## src/rtl/i2s_tx_if.sv

```systemverilog
// Sample handshake between the last filter stage and the I2S transmitter.
// The filter stage drives a stereo pair plus valid. The transmitter answers
// with ready while its single-entry holding register is empty.
interface i2s_tx_if;
   logic [15:0] left_in;
   logic [15:0] right_in;
   logic        sample_valid;
   logic        sample_ready;

   modport master (
      output left_in,
      output right_in,
      output sample_valid,
      input  sample_ready
   );

   modport slave (
      input  left_in,
      input  right_in,
      input  sample_valid,
      output sample_ready
   );
endinterface

```

## src/rtl/i2s_tx.sv

```systemverilog
// Philips-I2S transmitter, bus master. BCLK is divided down from clk. Each
// frame carries one signed 16-bit stereo pair, MSB first, one BCLK after the
// LRCLK edge, and the rest of each slot is zero padding. If no new pair is
// waiting when a frame loads, silence is sent and underrun pulses for one clk.
module i2s_tx #(
   parameter int CLK_DIV = 4,
   parameter int SLOT_W  = 32
) (
   input  logic     clk,
   input  logic     reset_n,
   i2s_tx_if.slave  samples,
   output logic     bclk,
   output logic     lrclk,
   output logic     sdata,
   output logic     underrun
);

   localparam int DIV_W = (CLK_DIV > 1) ? $clog2(CLK_DIV) : 1;
   localparam int B_W   = $clog2(2 * SLOT_W);

   localparam logic [DIV_W-1:0] DIV_LAST = DIV_W'(CLK_DIV - 1);
   localparam logic [B_W-1:0]   B_LAST   = B_W'(2 * SLOT_W - 1);
   localparam logic [B_W-1:0]   LR_FIRST = B_W'(SLOT_W - 1);
   localparam logic [B_W-1:0]   LR_LAST  = B_W'(2 * SLOT_W - 2);
   localparam logic [B_W-1:0]   L_LAST   = B_W'(15);
   localparam logic [B_W-1:0]   R_FIRST  = B_W'(SLOT_W);
   localparam logic [B_W-1:0]   R_LAST   = B_W'(SLOT_W + 15);

   logic [DIV_W-1:0] div_cnt;
   logic [B_W-1:0]   b;
   logic [B_W-1:0]   b_next;
   logic             tick;
   logic             fall_evt;
   logic             load;
   logic             accept;
   logic             pending;
   logic [15:0]      hold_l;
   logic [15:0]      hold_r;
   logic [15:0]      frame_l;
   logic [15:0]      frame_r;
   logic             lrclk_next;
   logic             sdata_next;
   logic [3:0]       l_idx;
   logic [3:0]       r_idx;

   assign samples.sample_ready = ~pending;

   // Event decode: BCLK toggles at divider terminal count, a toggle from high
   // is a falling event, and the falling event that wraps the bit position to
   // the last slot position is where the next frame is loaded.
   always_comb begin
      tick     = (div_cnt == DIV_LAST);
      fall_evt = tick && bclk;
      b_next   = (b == B_LAST) ? '0 : b + B_W'(1);
      load     = fall_evt && (b_next == B_LAST);
      accept   = samples.sample_valid && !pending;
   end

   // Next serial bit and word select for the upcoming bit position. The frame
   // registers are still the old frame here, which matters when the right
   // LSB sits on the load position (SLOT_W of 16).
   always_comb begin
      l_idx      = ~4'(b_next);
      r_idx      = ~4'(b_next - R_FIRST);
      lrclk_next = (b_next >= LR_FIRST) && (b_next <= LR_LAST);
      sdata_next = 1'b0;
      if (b_next <= L_LAST) begin
         sdata_next = frame_l[l_idx];
      end else if ((b_next >= R_FIRST) && (b_next <= R_LAST)) begin
         sdata_next = frame_r[r_idx];
      end
   end

   // Clock divider generating BCLK.
   always_ff @(posedge clk or negedge reset_n) begin
      if (!reset_n) begin
         div_cnt <= '0;
         bclk    <= 1'b0;
      end else if (tick) begin
         div_cnt <= '0;
         bclk    <= ~bclk;
      end else begin
         div_cnt <= div_cnt + DIV_W'(1);
      end
   end

   // Bit position and serial outputs advance only on BCLK falling events so
   // the DAC sees stable data around every rising edge.
   always_ff @(posedge clk or negedge reset_n) begin
      if (!reset_n) begin
         b     <= B_LAST;
         lrclk <= 1'b0;
         sdata <= 1'b0;
      end else if (fall_evt) begin
         b     <= b_next;
         lrclk <= lrclk_next;
         sdata <= sdata_next;
      end
   end

   // Single-entry holding register; a load with an empty holder leaves it
   // free so a pair accepted in that same cycle is kept for the next frame.
   always_ff @(posedge clk or negedge reset_n) begin
      if (!reset_n) begin
         pending <= 1'b0;
         hold_l  <= '0;
         hold_r  <= '0;
      end else begin
         if (accept) begin
            hold_l <= samples.left_in;
            hold_r <= samples.right_in;
         end
         if (load && pending) begin
            pending <= 1'b0;
         end else if (accept) begin
            pending <= 1'b1;
         end
      end
   end

   // Frame load: take the waiting pair, or fall back to silence and flag it.
   // A stale pair is never replayed.
   always_ff @(posedge clk or negedge reset_n) begin
      if (!reset_n) begin
         frame_l  <= '0;
         frame_r  <= '0;
         underrun <= 1'b0;
      end else begin
         underrun <= load && !pending;
         if (load) begin
            frame_l <= pending ? hold_l : 16'h0000;
            frame_r <= pending ? hold_r : 16'h0000;
         end
      end
   end

endmodule

```

## src/flat_wrapper.sv

```systemverilog
// flat-port wrapper written by rule: the top's interface ports become plain ports
module i2s_tx_flat 
#(
   parameter int CLK_DIV = 4,
   parameter int SLOT_W  = 32
)
  (clk, reset_n, bclk, lrclk, sdata, underrun, samples_left_in, samples_right_in, samples_sample_valid, samples_sample_ready);
  i2s_tx_if samples_i ();
  input  logic clk;
  input  logic reset_n;
  output logic bclk;
  output logic lrclk;
  output logic sdata;
  output logic underrun;
  input wire logic [$bits(samples_i.left_in)-1:0] samples_left_in;
  input wire logic [$bits(samples_i.right_in)-1:0] samples_right_in;
  input wire logic [$bits(samples_i.sample_valid)-1:0] samples_sample_valid;
  output wire logic [$bits(samples_i.sample_ready)-1:0] samples_sample_ready;
  assign samples_i.left_in = samples_left_in;
  assign samples_i.right_in = samples_right_in;
  assign samples_i.sample_valid = samples_sample_valid;
  assign samples_sample_ready = samples_i.sample_ready;
  i2s_tx #(.CLK_DIV(CLK_DIV), .SLOT_W(SLOT_W)) u_core (.clk(clk), .reset_n(reset_n), .samples(samples_i), .bclk(bclk), .lrclk(lrclk), .sdata(sdata), .underrun(underrun));
endmodule
```

## config.mk

```make
export PLATFORM = ihp-sg13g2
export DESIGN_NAME = i2s_tx_flat
export DESIGN_NICKNAME = d
export VERILOG_FILES = /design/src/rtl/i2s_tx_if.sv /design/src/rtl/i2s_tx.sv /design/src/flat_wrapper.sv
export SDC_FILE = /design/constraint.sdc
export NUM_CORES = 1
export LEC_CHECK = 0
export ABC_AREA = 1
export BUFFER_PORTS_ARGS = -buffer_cell sg13g2_buf_4
export CAP_MARGIN = 25
export CORE_ASPECT_RATIO = 0.9
export CORE_MARGIN = 24
export CORE_UTILIZATION = 63
export CTS_BUF_LIST = sg13g2_buf_4
export CTS_CLUSTER_DIAMETER = 200
export DETAILED_ROUTE_END_ITERATION = 7
export HOLD_SLACK_MARGIN = 0.15
export PLACE_DENSITY = 0.95
export SLEW_MARGIN = 40
export SYNTH_ARGS = -nofsm -noshare
export SYNTH_HDL_FRONTEND = slang
export SYNTH_SLANG_ARGS = --single-unit
```

## constraint.sdc

```tcl
create_clock -name clk -period 2.2 [get_ports clk]
set_clock_uncertainty 0.1 [all_clocks]
set_input_delay 0.22 -clock clk [delete_from_list [all_inputs] [get_ports clk]]
set_output_delay 0.22 -clock clk [all_outputs]
set_load 0.1 [all_outputs]
```

# Word-level counts from Yosys, hierarchy flattened
# Cells that the tools add are included.
dict set report totals {
  ff_bits 77
  in_bits 35
  out_inout_bits 5
  elab_cells 49
}
dict set report op_classes {
  addsub 3
  order_cmp 7
  eq_ne 3
  muxes 12
  n_bitwise 4
  n_reduce_logical 9
}
# op n
set ops {}
lappend ops {{2-to-1 mux 16 bit} 2}
lappend ops {{== test 6 bit, second input constant} 2}
lappend ops {{<= comparator 6 bit, second input constant} 2}
lappend ops {{< comparator 4 x 5 -> 1 bit, second input constant} 2}
lappend ops {{binary-select mux 1 bit (select 4 bit)} 2}
lappend ops {{NOT 4 bit} 2}
lappend ops {{logical AND 1 bit} 7}
lappend ops {{adder 6 x 1 -> 6 bit, second input constant} 1}
lappend ops {{greater-or-equal comparator 6 x 5 -> 1 bit, second input constant} 1}
lappend ops {{greater-or-equal comparator 6 bit, second input constant} 1}
lappend ops {{<= comparator 6 x 4 -> 1 bit, second input constant} 1}
lappend ops {{2-to-1 mux 1 bit} 6}
lappend ops {{2-to-1 mux 6 bit} 1}
lappend ops {{subtractor 4 x 1 -> 4 bit, second input constant} 1}
lappend ops {{adder 2 x 1 -> 2 bit, second input constant} 1}
lappend ops {{== test 2 bit, second input constant} 1}
lappend ops {{2-to-1 mux 2 bit} 1}
lappend ops {{NOT 1 bit} 2}
lappend ops {{nonzero test 2 bit} 1}
lappend ops {{logical NOT 1 bit} 1}

# Longest topological paths before layout
# Gate-level depths: netlist (run 1).
dict set report depth {
  word_depth 8
  depth_mapped 11
  ltp_nobuf 10
}

# Least setup slack after synthesis (run 1)
# OpenSTA, ideal clock, no wires.
dict set report synth_path {
  kind {reg2reg}
  from {register u_core.bclk}
  to {register u_core.frame_l[10]}
  setup_ns 0.126
  arrival_ns 1.268
  required_time_ns 1.974
  setup_slack_ns 0.705
  path_stages_with_launch 8
  path_buffers 2
  synth_period_minus_slack_ns 1.495
  cell_sequence {dfrbpq_1 > nor2b_1 > nand3_1 > buf_4 > nor2_2 > inv_4 > buf_8 > o21ai_1}
}
dict set report synth_between {
  elab_chain_cells 2
}
# item line_no
set synth_rtl {}
lappend synth_rtl {{start, declared} i2s_tx.sv:12} ;# output logic bclk,
lappend synth_rtl {{start signal, assigned} i2s_tx.sv:81} ;# bclk <= ~bclk;
lappend synth_rtl {{logical AND 1 bit} i2s_tx.sv:53} ;# fall_evt = tick && bclk;
lappend synth_rtl {{logical AND 1 bit} i2s_tx.sv:55} ;# load = fall_evt && (b_next == B_LAST);
lappend synth_rtl {{end signal, assigned} i2s_tx.sv:131} ;# frame_l <= pending ? hold_l : 16'h0000;
lappend synth_rtl {{end, declared} i2s_tx.sv:39} ;# logic [15:0] frame_l;
# Every way passes these cells.
# A chain may end at the register's enable or synchronous reset.

# Worst setup path after layout (run 1)
dict set report layout_path {
  from {register u_core.b[0]}
  to {register u_core.frame_l[6]}
}
dict set report layout_between {
  elab_chain_cells 4
  elab_cells_between_ends 5
  classes_between {1 x add/sub; 2 x eq/ne; 1 x mux; 1 x reduce/logical}
}
# item line_no
set layout_rtl {}
lappend layout_rtl {{start, declared} i2s_tx.sv:30} ;# logic [B_W-1:0] b;
lappend layout_rtl {{start signal, assigned} i2s_tx.sv:95} ;# b <= b_next;
lappend layout_rtl {{adder 6 x 1 -> 6 bit / == test 6 bit (equally long branches)} i2s_tx.sv:54} ;# b_next = (b == B_LAST) ? '0 : b + B_W'(1);
lappend layout_rtl {{2-to-1 mux 6 bit (*)} i2s_tx.sv:54}
lappend layout_rtl {{== test 6 bit (*)} i2s_tx.sv:55}
lappend layout_rtl {{logical AND 1 bit (*)} i2s_tx.sv:55}
# Mark *: on every way between the ends. The rest lies on a longest branch, timed or not.

==> impl_metrics.toml, run 1 <==
[run_status]
outcome = "finished with violations"
violations = "fanout limit"

[drt]
wire_per_inst_um = 25.9
vias_per_cell = 6.33
dr_total_vias = 3120
route.detailed.drc = 0
dr.first_iter.drc_count = 238
dr.pass1.iters = 5
postRouteAntennaNets = 0
wl_mm = 12.7

[critical_path]
crit_required_ps = 2250
end_kind = "register"
arrival_ps = 2020
crit_path_start_kind = "register"
critPathKind = "reg2reg"
critPathMaxFanout = 8

[placed_design]
place_hpwl_mm = 8.15
place.gp.congestion = 0.486
io_buffers = 39
post_dp_cell_area_um2 = 6880

[timing]
drv_fanout = 1
drv_slew = 0
hold_violations = 0
finalHoldWorstSlack_ps = 176
clock.fmax_ghz = 0.508
worstMarginPinSlew_ps = 309
fin_crit_sh_pct = 89.5
finalSetupViolCount = 0
slew_headroom_pct = 87.7
setup_tns_ps = 0
final.min_clock_period_ps = 1970
grt_setup_unrepaired = "false"

[grt]
gr-usage-all-layers_pct = 8.33
grt_overflow = 0
grt_pass1_vias = 3014
antenna_found_initial = 0
grt_max_degree = 17
grt_pass1_wl_mm = 20.3

[finish]
n_antenna_cell = 0
area_growth_pct = 23.2
layout_commonest_cell = "nand2_1"
nNetsFinal = 527
drive_gt1_share_pct = 13.2
layout_common_cells = "nand2_1, dfrbpq_1, buf_4"
postLayoutCellArea_um2 = 7690
fillers = 311
final_core_util_pct = 81.1

[logic_synthesis]
synthCells = 378
ys.flop_type = "dfrbpq_1"
synth_top_cell_by_area = "dfrbpq_1"
yosys_register_bits = 77
ys_seq_area_share_pct = 60.4
netlist_area_um2 = 6250
syn-num-nets = 413
ys_warn_count = 1
synth_area_leaders = "dfrbpq_1, nand2_1, a21oi_1"
syn_area_per_cell_um2 = 16.5
synth_cell_types = 26
synth_top_area_share_pct = 60.4

[floorplanning]
fp.dieH_um = 142
start_util_pct = 65.8
num_tap_cells = 0
coreArea_um2 = 9490
die-area_um2 = 21800
rows = 24
io_pins = 40
die_w_um = 153

[power]
comb_power_share_pct = 3.9
pwr_density_cell_nw_per_um2 = 322
power_leakage_nw = 181
clockPowerShare_pct = 23.8
p_switching_mw = 0.336
seqPwrFrac_pct = 72.3
intPower_mw = 2.14
p_sw_share_pct = 13.6
peakVddDrop_uv = 3710

[clocking]
numCtsBuffers = 17
clk_latency_ps = 280
clock_path_buffers = 2
root_buffer = "buf_4"
path_clk_slew_ps = 50
cts_tree = "done"
ctsResizeCount = 0
h-tree-depth = 4
clock_sinks = 77

[min_path]
min_path_type = "reg2reg"

[flow_run]
maxCapViolCount = 0
flip-flops by register name (all words and copies together) (netlist names), 2 cells and up:
register,flops
u_core.div_cnt,2
u_core.hold_r,16
u_core.hold_l,16
u_core.frame_r,16
u_core.frame_l,16
u_core.b,6
cell type report:
| type | count | area [µm²] | area share, % |
|---|---|---|---|
| clock inverters | 3 | 16.3 | 0.212 |
| multi-input cells | 238 | 1990 | 25.9 |
| flip-flops and latches | 77 | 3770 | 49.0 |
| repair buffers | 113 | 1420 | 18.4 |
| inverters | 45 | 254 | 3.30 |
| clock buffers | 17 | 247 | 3.21 |
repair_timing:
action / in CTS / in global routing
setup buffers: 0 / 0
setup endpoints to repair: 0 / 0
hold buffers: 34 / 0
endpoints found under the hold margin: 36 / 0
layer usage:
layer	part of all wire [%]	GRT usage, %	up-vias	routed length (µm)
Metal1	-	-	1494	-
Metal4	6.9	0.493	2	874
Metal5	0.055	0	-	7
Metal2	54	23.2	1451	6840
Metal3	39	11.3	173	5020
synth_stat cells (2+ instances only):
cell / n
nor2_2: 3
xnor2_1: 3
buf_8: 3
inv_2: 2
nand3_1: 23
nor2_1: 42
a21oi_1: 35
and2_1: 3
nor3_1: 2
buf_2: 3
a21o_1: 2
nand2_1: 83
dfrbpq_1: 77
nor2b_1: 2
inv_1: 42
buf_1: 10
o21ai_1: 34
power groups by stage:
stage | Clock (mW) | Sequential [mW] | Combinational, mW
global route | 0.654 | 1.79 | 0.102
CTS | 0.588 | 1.79 | 0.0928
floorplan | 0 | 1.81 | 0.0000332
detailed placement | 0 | 1.81 | 0.0546
finish | 0.589 | 1.79 | 0.0962
global placement | 0 | 1.81 | 0.0526
final timing paths:
path | from | endpoint | slack (ps) | cells past startpoint
hold / removal | u_core.div_cnt[1]$_DFF_PN0_ | u_core.div_cnt[1]$_DFF_PN0_ | 180 | 1
min in group asynchronous | reset_n | u_core.frame_l[13]$_DFFE_PN0P_ | 430 | 2
setup / recovery | u_core.b[0]$_DFFE_PN1P_ | u_core.frame_l[6]$_DFFE_PN0P_ | 230 | 9
hold reg to reg | u_core.div_cnt[1]$_DFF_PN0_ | u_core.div_cnt[1]$_DFF_PN0_ | 180 | 1
max in group asynchronous | reset_n | u_core.hold_r[8]$_DFFE_PN0P_ | 950 | 5
setup reg to reg | u_core.b[0]$_DFFE_PN1P_ | u_core.frame_l[6]$_DFFE_PN0P_ | 230 | 9
cells by family (layout without fill, tap and decap cells):
kind of cell | count (synthesis) | in the layout | synth area share, %
AOI/OAI and AO/OA | 72 | 72 | 10.7
xor gates and xnor gates | 4 | 4 | 0.929
buffers and inverters | 63 | 178 | 7.75
DFF | 77 | 77 | 60.4
muxes | 1 | 1 | 0.290
and+or+nand+nor | 161 | 161 | 20.0
worst max-delay path: stages, from the launching register on:
cell	delay [ps]
dfrbpq_1	240
nor2_2	120
nand3_1	190
xnor2_1	200
nand3_1	270
buf_1	210
buf_1	180
buf_1	170
nand2_1	80
o21ai_1	80
metrics by stage:
| stage | cells | setup WS, ps | power, mW |
|---|---|---|---|
| global route | 493 | 45.5 | 2.54 |
| global placement | 439 | 518 | 1.86 |
| floorplan | 378 | 705 | 1.81 |
| detailed placement | 439 | 362 | 1.87 |
| CTS | 493 | 317 | 2.47 |
| finish | 493 | 230 | 2.48 |
Power figures use the tool's default switching activity.
==> run 2, diff against run 1 <==
- CORE_UTILIZATION: 63 -> 60
- PLACE_DENSITY: 0.95 -> 0.91
- SETUP_SLACK_MARGIN: unset -> 0.4
- SLEW_MARGIN: 40 -> 20
==> run 2 against run 1 <==
Core utilization is 1.9 points lower. First-iteration DRC count is 1.7% lower. Total power shrank 0.63%. Via count down 7.0%. Sequential share of layout area decreased by 0.17 points. The flow still finishes with violations (fanout limit). Critical path type unchanged. Flip-flop and latch count unchanged.
==> impl_metrics.toml, run 2 (synthesis results as in run 1) <==
[run_status]
outcome = "finished with violations"
violations = "fanout limit"

[clocking]
numCtsBuffers = 17
h-tree-depth = 4
root_buffer = "buf_4"
clock_sinks = 77
clk_latency_ps = 280
path_clk_slew_ps = 40
clock_path_buffers = 2
cts_tree = "done"

[critical_path]
rrSetupSlack_ps = 490
end_kind = "register"
crit_path_start_kind = "register"
crit_required_ps = 2230
critPathMaxStageDelay_ps = 250
path_cells = "nor2_2 > nand3_1 > xnor2_1 > nand3_1 > buf_4 > nor2_2 > inv_4 > buf_1 > o21ai_1"
critPathMaxFanout = 8
slowest_stage = "dfrbpq_1"
arrival_ps = 1730
critPathKind = "reg2reg"
crit_buf_inv = 3
timing.rr.start = "u_core.b[1]$_DFFE_PN1P_"
cp_top_family = "simple AND/OR/NAND/NOR gates"
startpoint = "u_core.b[1]$_DFFE_PN1P_"

[power]
p_switching_mw = 0.322
peakVddDrop_uv = 4370
comb_power_share_pct = 3.8
intPower_mw = 2.14
p_total_mw = 2.46
p_sw_share_pct = 13.1
power_leakage_nw = 195
pwr_density_cell_nw_per_um2 = 319
seqPwrFrac_pct = 72.8
clockPowerShare_pct = 23.4

[finish]
n_antenna_cell = 0
seq_area_um2 = 3770
multi_input_area_um2 = 1990
nNetsFinal = 530
drive_gt1_share_pct = 13.9
fillers = 340
area_growth_pct = 23.6
layout_commonest_cell = "nand2_1"
layout_common_cells = "nand2_1, dfrbpq_1, buf_4"

[floorplanning]
rows = 24
io_pins = 40
die-area_um2 = 22500
die_w_um = 156
fp.dieH_um = 145
start_util_pct = 64.0
coreArea_um2 = 9750
num_tap_cells = 0

[grt]
antenna_found_initial = 0
gr-usage-all-layers_pct = 7.35
grt_pass1_vias = 2905
grt_max_degree = 17
grt_pass1_wl_mm = 18.8
grt_overflow = 0

[timing]
grt_setup_unrepaired = "false"
drv_slew = 0
fin_crit_sh_pct = 77.5
setup_tns_ps = 0
hold_violations = 0
final.min_clock_period_ps = 1710
slew_headroom_pct = 89.3
worstMarginPinSlew_ps = 267
drv_fanout = 1
clock.fmax_ghz = 0.586
finalSetupViolCount = 0

[placed_design]
io_buffers = 39
place_hpwl_mm = 7.89
place.gp.congestion = 0.488

[min_path]
min_path_type = "reg2reg"
min-delay-start = "u_core.div_cnt[1]$_DFF_PN0_"

[drt]
wl_mm = 12.0
route.detailed.drc = 0
dr.first_iter.drc_count = 234
dr_total_vias = 2902
postRouteAntennaNets = 0
dr.pass1.iters = 4
wire_per_inst_um = 24.2
vias_per_cell = 5.85

[flow_run]
maxCapViolCount = 0
run 2: cell count changes in the layout (fill, tap and decap cells not counted), sizes merged:
cell         before  now
buf              96  100
dlygate4sd3      34   33
run 2: through the flow:
stage / worst slack (ps) / hold slack [ps] / utilization [%] / cell area, µm² / instances
6_report: 494 / 180 / 79.2 / 7720 / 496
5_1_grt: 371 / 199 / 79.2 / 7720 / 496
4_1_cts: 405 / 187 / 78.4 / 7650 / 488
3_5_place_dp: 431 / 163 / 70.2 / 6850 / 435
3_3_place_gp: 544 / 157 / 70.2 / 6850 / 435
2_1_floorplan: 705 / 148 / - / 6250 / 378
run 2: metal layers:
layer / GRT usage, % / wire [µm] / vias to the layer above
Metal3: 10.8 / 4640 / 156
Metal4: 0.633 / 1200 / 2
Metal2: 18.9 / 6170 / 1250
Metal5: 0 / 3 / -
Metal1: - / - / 1494
run 2: power by group through the flow:
stage	logic (mW)	clock network [mW]	registers, mW
after global routing	0.0999	0.640	1.79
after floorplan	0.0000332	0	1.81
after global placement	0.0529	0	1.81
after detailed placement	0.0546	0	1.81
after CTS	0.0917	0.587	1.79
final	0.0939	0.576	1.79
run 2: worst reg2reg max path: stages (launching register included):
cell and delay, ps:
dfrbpq_1 250, nor2_2 130, nand3_1 170, xnor2_1 190, nand3_1 130, buf_4 110
nor2_2 80, inv_4 60, buf_1 170, o21ai_1 170
run 2: final timing paths:
path | endpoint | cells past startpoint
max | u_core.frame_r[6]$_DFFE_PN0P_ | 9
min | u_core.div_cnt[1]$_DFF_PN0_ | 1
max reg2reg | u_core.frame_r[6]$_DFFE_PN0P_ | 9
min reg2reg | u_core.div_cnt[1]$_DFF_PN0_ | 1
max in group asynchronous | u_core.frame_r[14]$_DFFE_PN0P_ | 5
min in group asynchronous | u_core.hold_l[11]$_DFFE_PN0P_ | 2
run 2: final cells by class:
class,instances,share of cell area (%)
sequential,77,48.8
multi-input combinational,238,25.8
timing repair buffer,116,18.6
inverter,45,3.29
clock buffer,17,3.20
clock inverter,3,0.211
run 2: repair_timing:
action / in CTS / in global routing
setup buffers: 0 / 8
hold buffers: 33 / 0
hold endpoints to repair: 37 / 0
endpoints found under the setup margin: 0 / 31
gates resized for setup: 0 / 2
==> run 3, diff against run 2 <==
- CORE_UTILIZATION: 60 -> 59
- PLACE_DENSITY: 0.91 -> 0.9
- clock period: 2.2 -> 1.6 ns (I/O delays scaled with it)
==> run 3 against run 2 <==
The run still ends with fanout limit unresolved. Clock-buffer cell count unchanged. Sequential power up 37%. Non-clock buffer count up 23. Design area up 5.9%. Global-route usage up 1.3 points.
==> impl_metrics.toml, run 3 (synthesis results as in run 1) <==
[timing]
clock.fmax_ghz = 0.659
fin_crit_sh_pct = 94.8
drv_slew = 0
setup_slack_ps = 83.0
setup_tns_ps = 0
drv_fanout = 1
final.min_clock_period_ps = 1520
worstMarginPinSlew_ps = 278
hold_violations = 0
finalSetupViolCount = 0
slew_headroom_pct = 88.9
grt_setup_unrepaired = "true"

[grt]
gr-usage-all-layers_pct = 8.61
grt_pass1_wl_mm = 21.7
antenna_found_initial = 0
grt_max_degree = 17
grt_pass1_vias = 3172
grt_overflow = 0

[critical_path]
end_kind = "register"
crit_path_start_kind = "register"
critPathMaxFanout = 8
critPathKind = "reg2reg"
arrival_ps = 1560
crit_required_ps = 1640

[floorplanning]
fp.dieH_um = 146
coreArea_um2 = 10200
start_util_pct = 61.2
rows = 25
die-area_um2 = 22800
num_tap_cells = 0
io_pins = 40
die_w_um = 156

[clocking]
cts_tree = "done"
clock_path_buffers = 2
numCtsBuffers = 17
clock_sinks = 77
path_clk_slew_ps = 60
h-tree-depth = 4
root_buffer = "buf_4"
clk_latency_ps = 300

[drt]
wl_metal4_mm = 2.19
route.detailed.drc = 0
dr_total_vias = 3430
highest_layer = "Metal5"
wl_mm = 15.4
wl_metal2_mm = 7.61
vias_per_cell = 6.47
postRouteAntennaNets = 0
dr.first_iter.drc_count = 478
metal3_length_mm = 5.55
dr.pass1.iters = 5
wire_per_inst_um = 29.1

[finish]
seq_area_um2 = 3780
drive_gt1_share_pct = 19.4
layout_commonest_cell = "nand2_1"
nNetsFinal = 553
fillers = 338
layout_common_cells = "nand2_1, dfrbpq_1, buf_4"
area_growth_pct = 30.8
n_antenna_cell = 0
stdcell_count = 530
multi_input_area_um2 = 2030

[run_status]
outcome = "finished with violations"
violations = "fanout limit"

[min_path]
min_path_type = "reg2reg"

[placed_design]
dpl_worst_slack_ps = 102
placedCellCount = 440
place_hpwl_mm = 8.51
place.gp.congestion = 0.489
io_buffers = 39

[power]
p_total_mw = 3.48
power_leakage_nw = 206
pwr_density_cell_nw_per_um2 = 426
peakVddDrop_uv = 8550

[flow_run]
maxCapViolCount = 0
-- run 3: per-stage QoR --
stage          util [%]  cell area [µm²]  hold slack [ps]
2_1_floorplan         -             6260              148
3_3_place_gp       67.6             6900              159
3_5_place_dp       67.6             6900              164
4_1_cts            78.8             8040              178
5_1_grt            80.1             8170              188
6_report           80.1             8170              178
-- run 3: per-layer routing --
layer	vias up	global-route usage, %
Metal1	1557	-
Metal2	1568	23.5
Metal4	14	0.592
Metal5	-	0
Metal3	291	11.7
-- run 3: area by class of cell --
cell class | instances | share of cell area [%]
sequential | 77 | 46.3
clock inverter | 14 | 0.932
clock buffer | 17 | 3.02
inverter | 45 | 3.26
timing repair buffer | 139 | 21.7
multi-input combinational | 238 | 24.8
-- run 3: worst paths after layout --
path                                                   from  cells past startpoint                              to  slack (ps)
worst max register to register      u_core.b[0]$_DFFE_PN1P_                      8  u_core.frame_r[10]$_DFFE_PN0P_          80
worst min-delay path            u_core.div_cnt[1]$_DFF_PN0_                      1     u_core.div_cnt[1]$_DFF_PN0_         180
min in group asynchronous                           reset_n                      2         u_core.b[3]$_DFFE_PN1P_         340
worst max-delay path                u_core.b[0]$_DFFE_PN1P_                      8  u_core.frame_r[10]$_DFFE_PN0P_          80
max in group asynchronous                           reset_n                      4   u_core.hold_l[11]$_DFFE_PN0P_         500
worst min register to register  u_core.div_cnt[1]$_DFF_PN0_                      1     u_core.div_cnt[1]$_DFF_PN0_         180
-- run 3: what timing repair did --
item / CTS / global route
pin swaps: 7 / 9
endpoints found under the hold margin: 37 / 0
setup endpoints to repair: 37 / 45
hold buffers: 36 / 0
resized for setup: 30 / 18
setup buffers: 14 / 9
-- run 3: worst max-delay path: stages, from the launching register on --
cell and delay (ps):
dfrbpq_2 240, nor2_2 90, nand3_1 170, xnor2_1 140
nand3_1 140, nor2_2 140, inv_4 80, buf_4 120
o21ai_1 150
-- run 3: where the power goes --
part           switching [mW]  internal [mW]
Sequential                  0           2.46
Clock                   0.477          0.414
Combinational          0.0450         0.0872
Total                   0.522           2.96
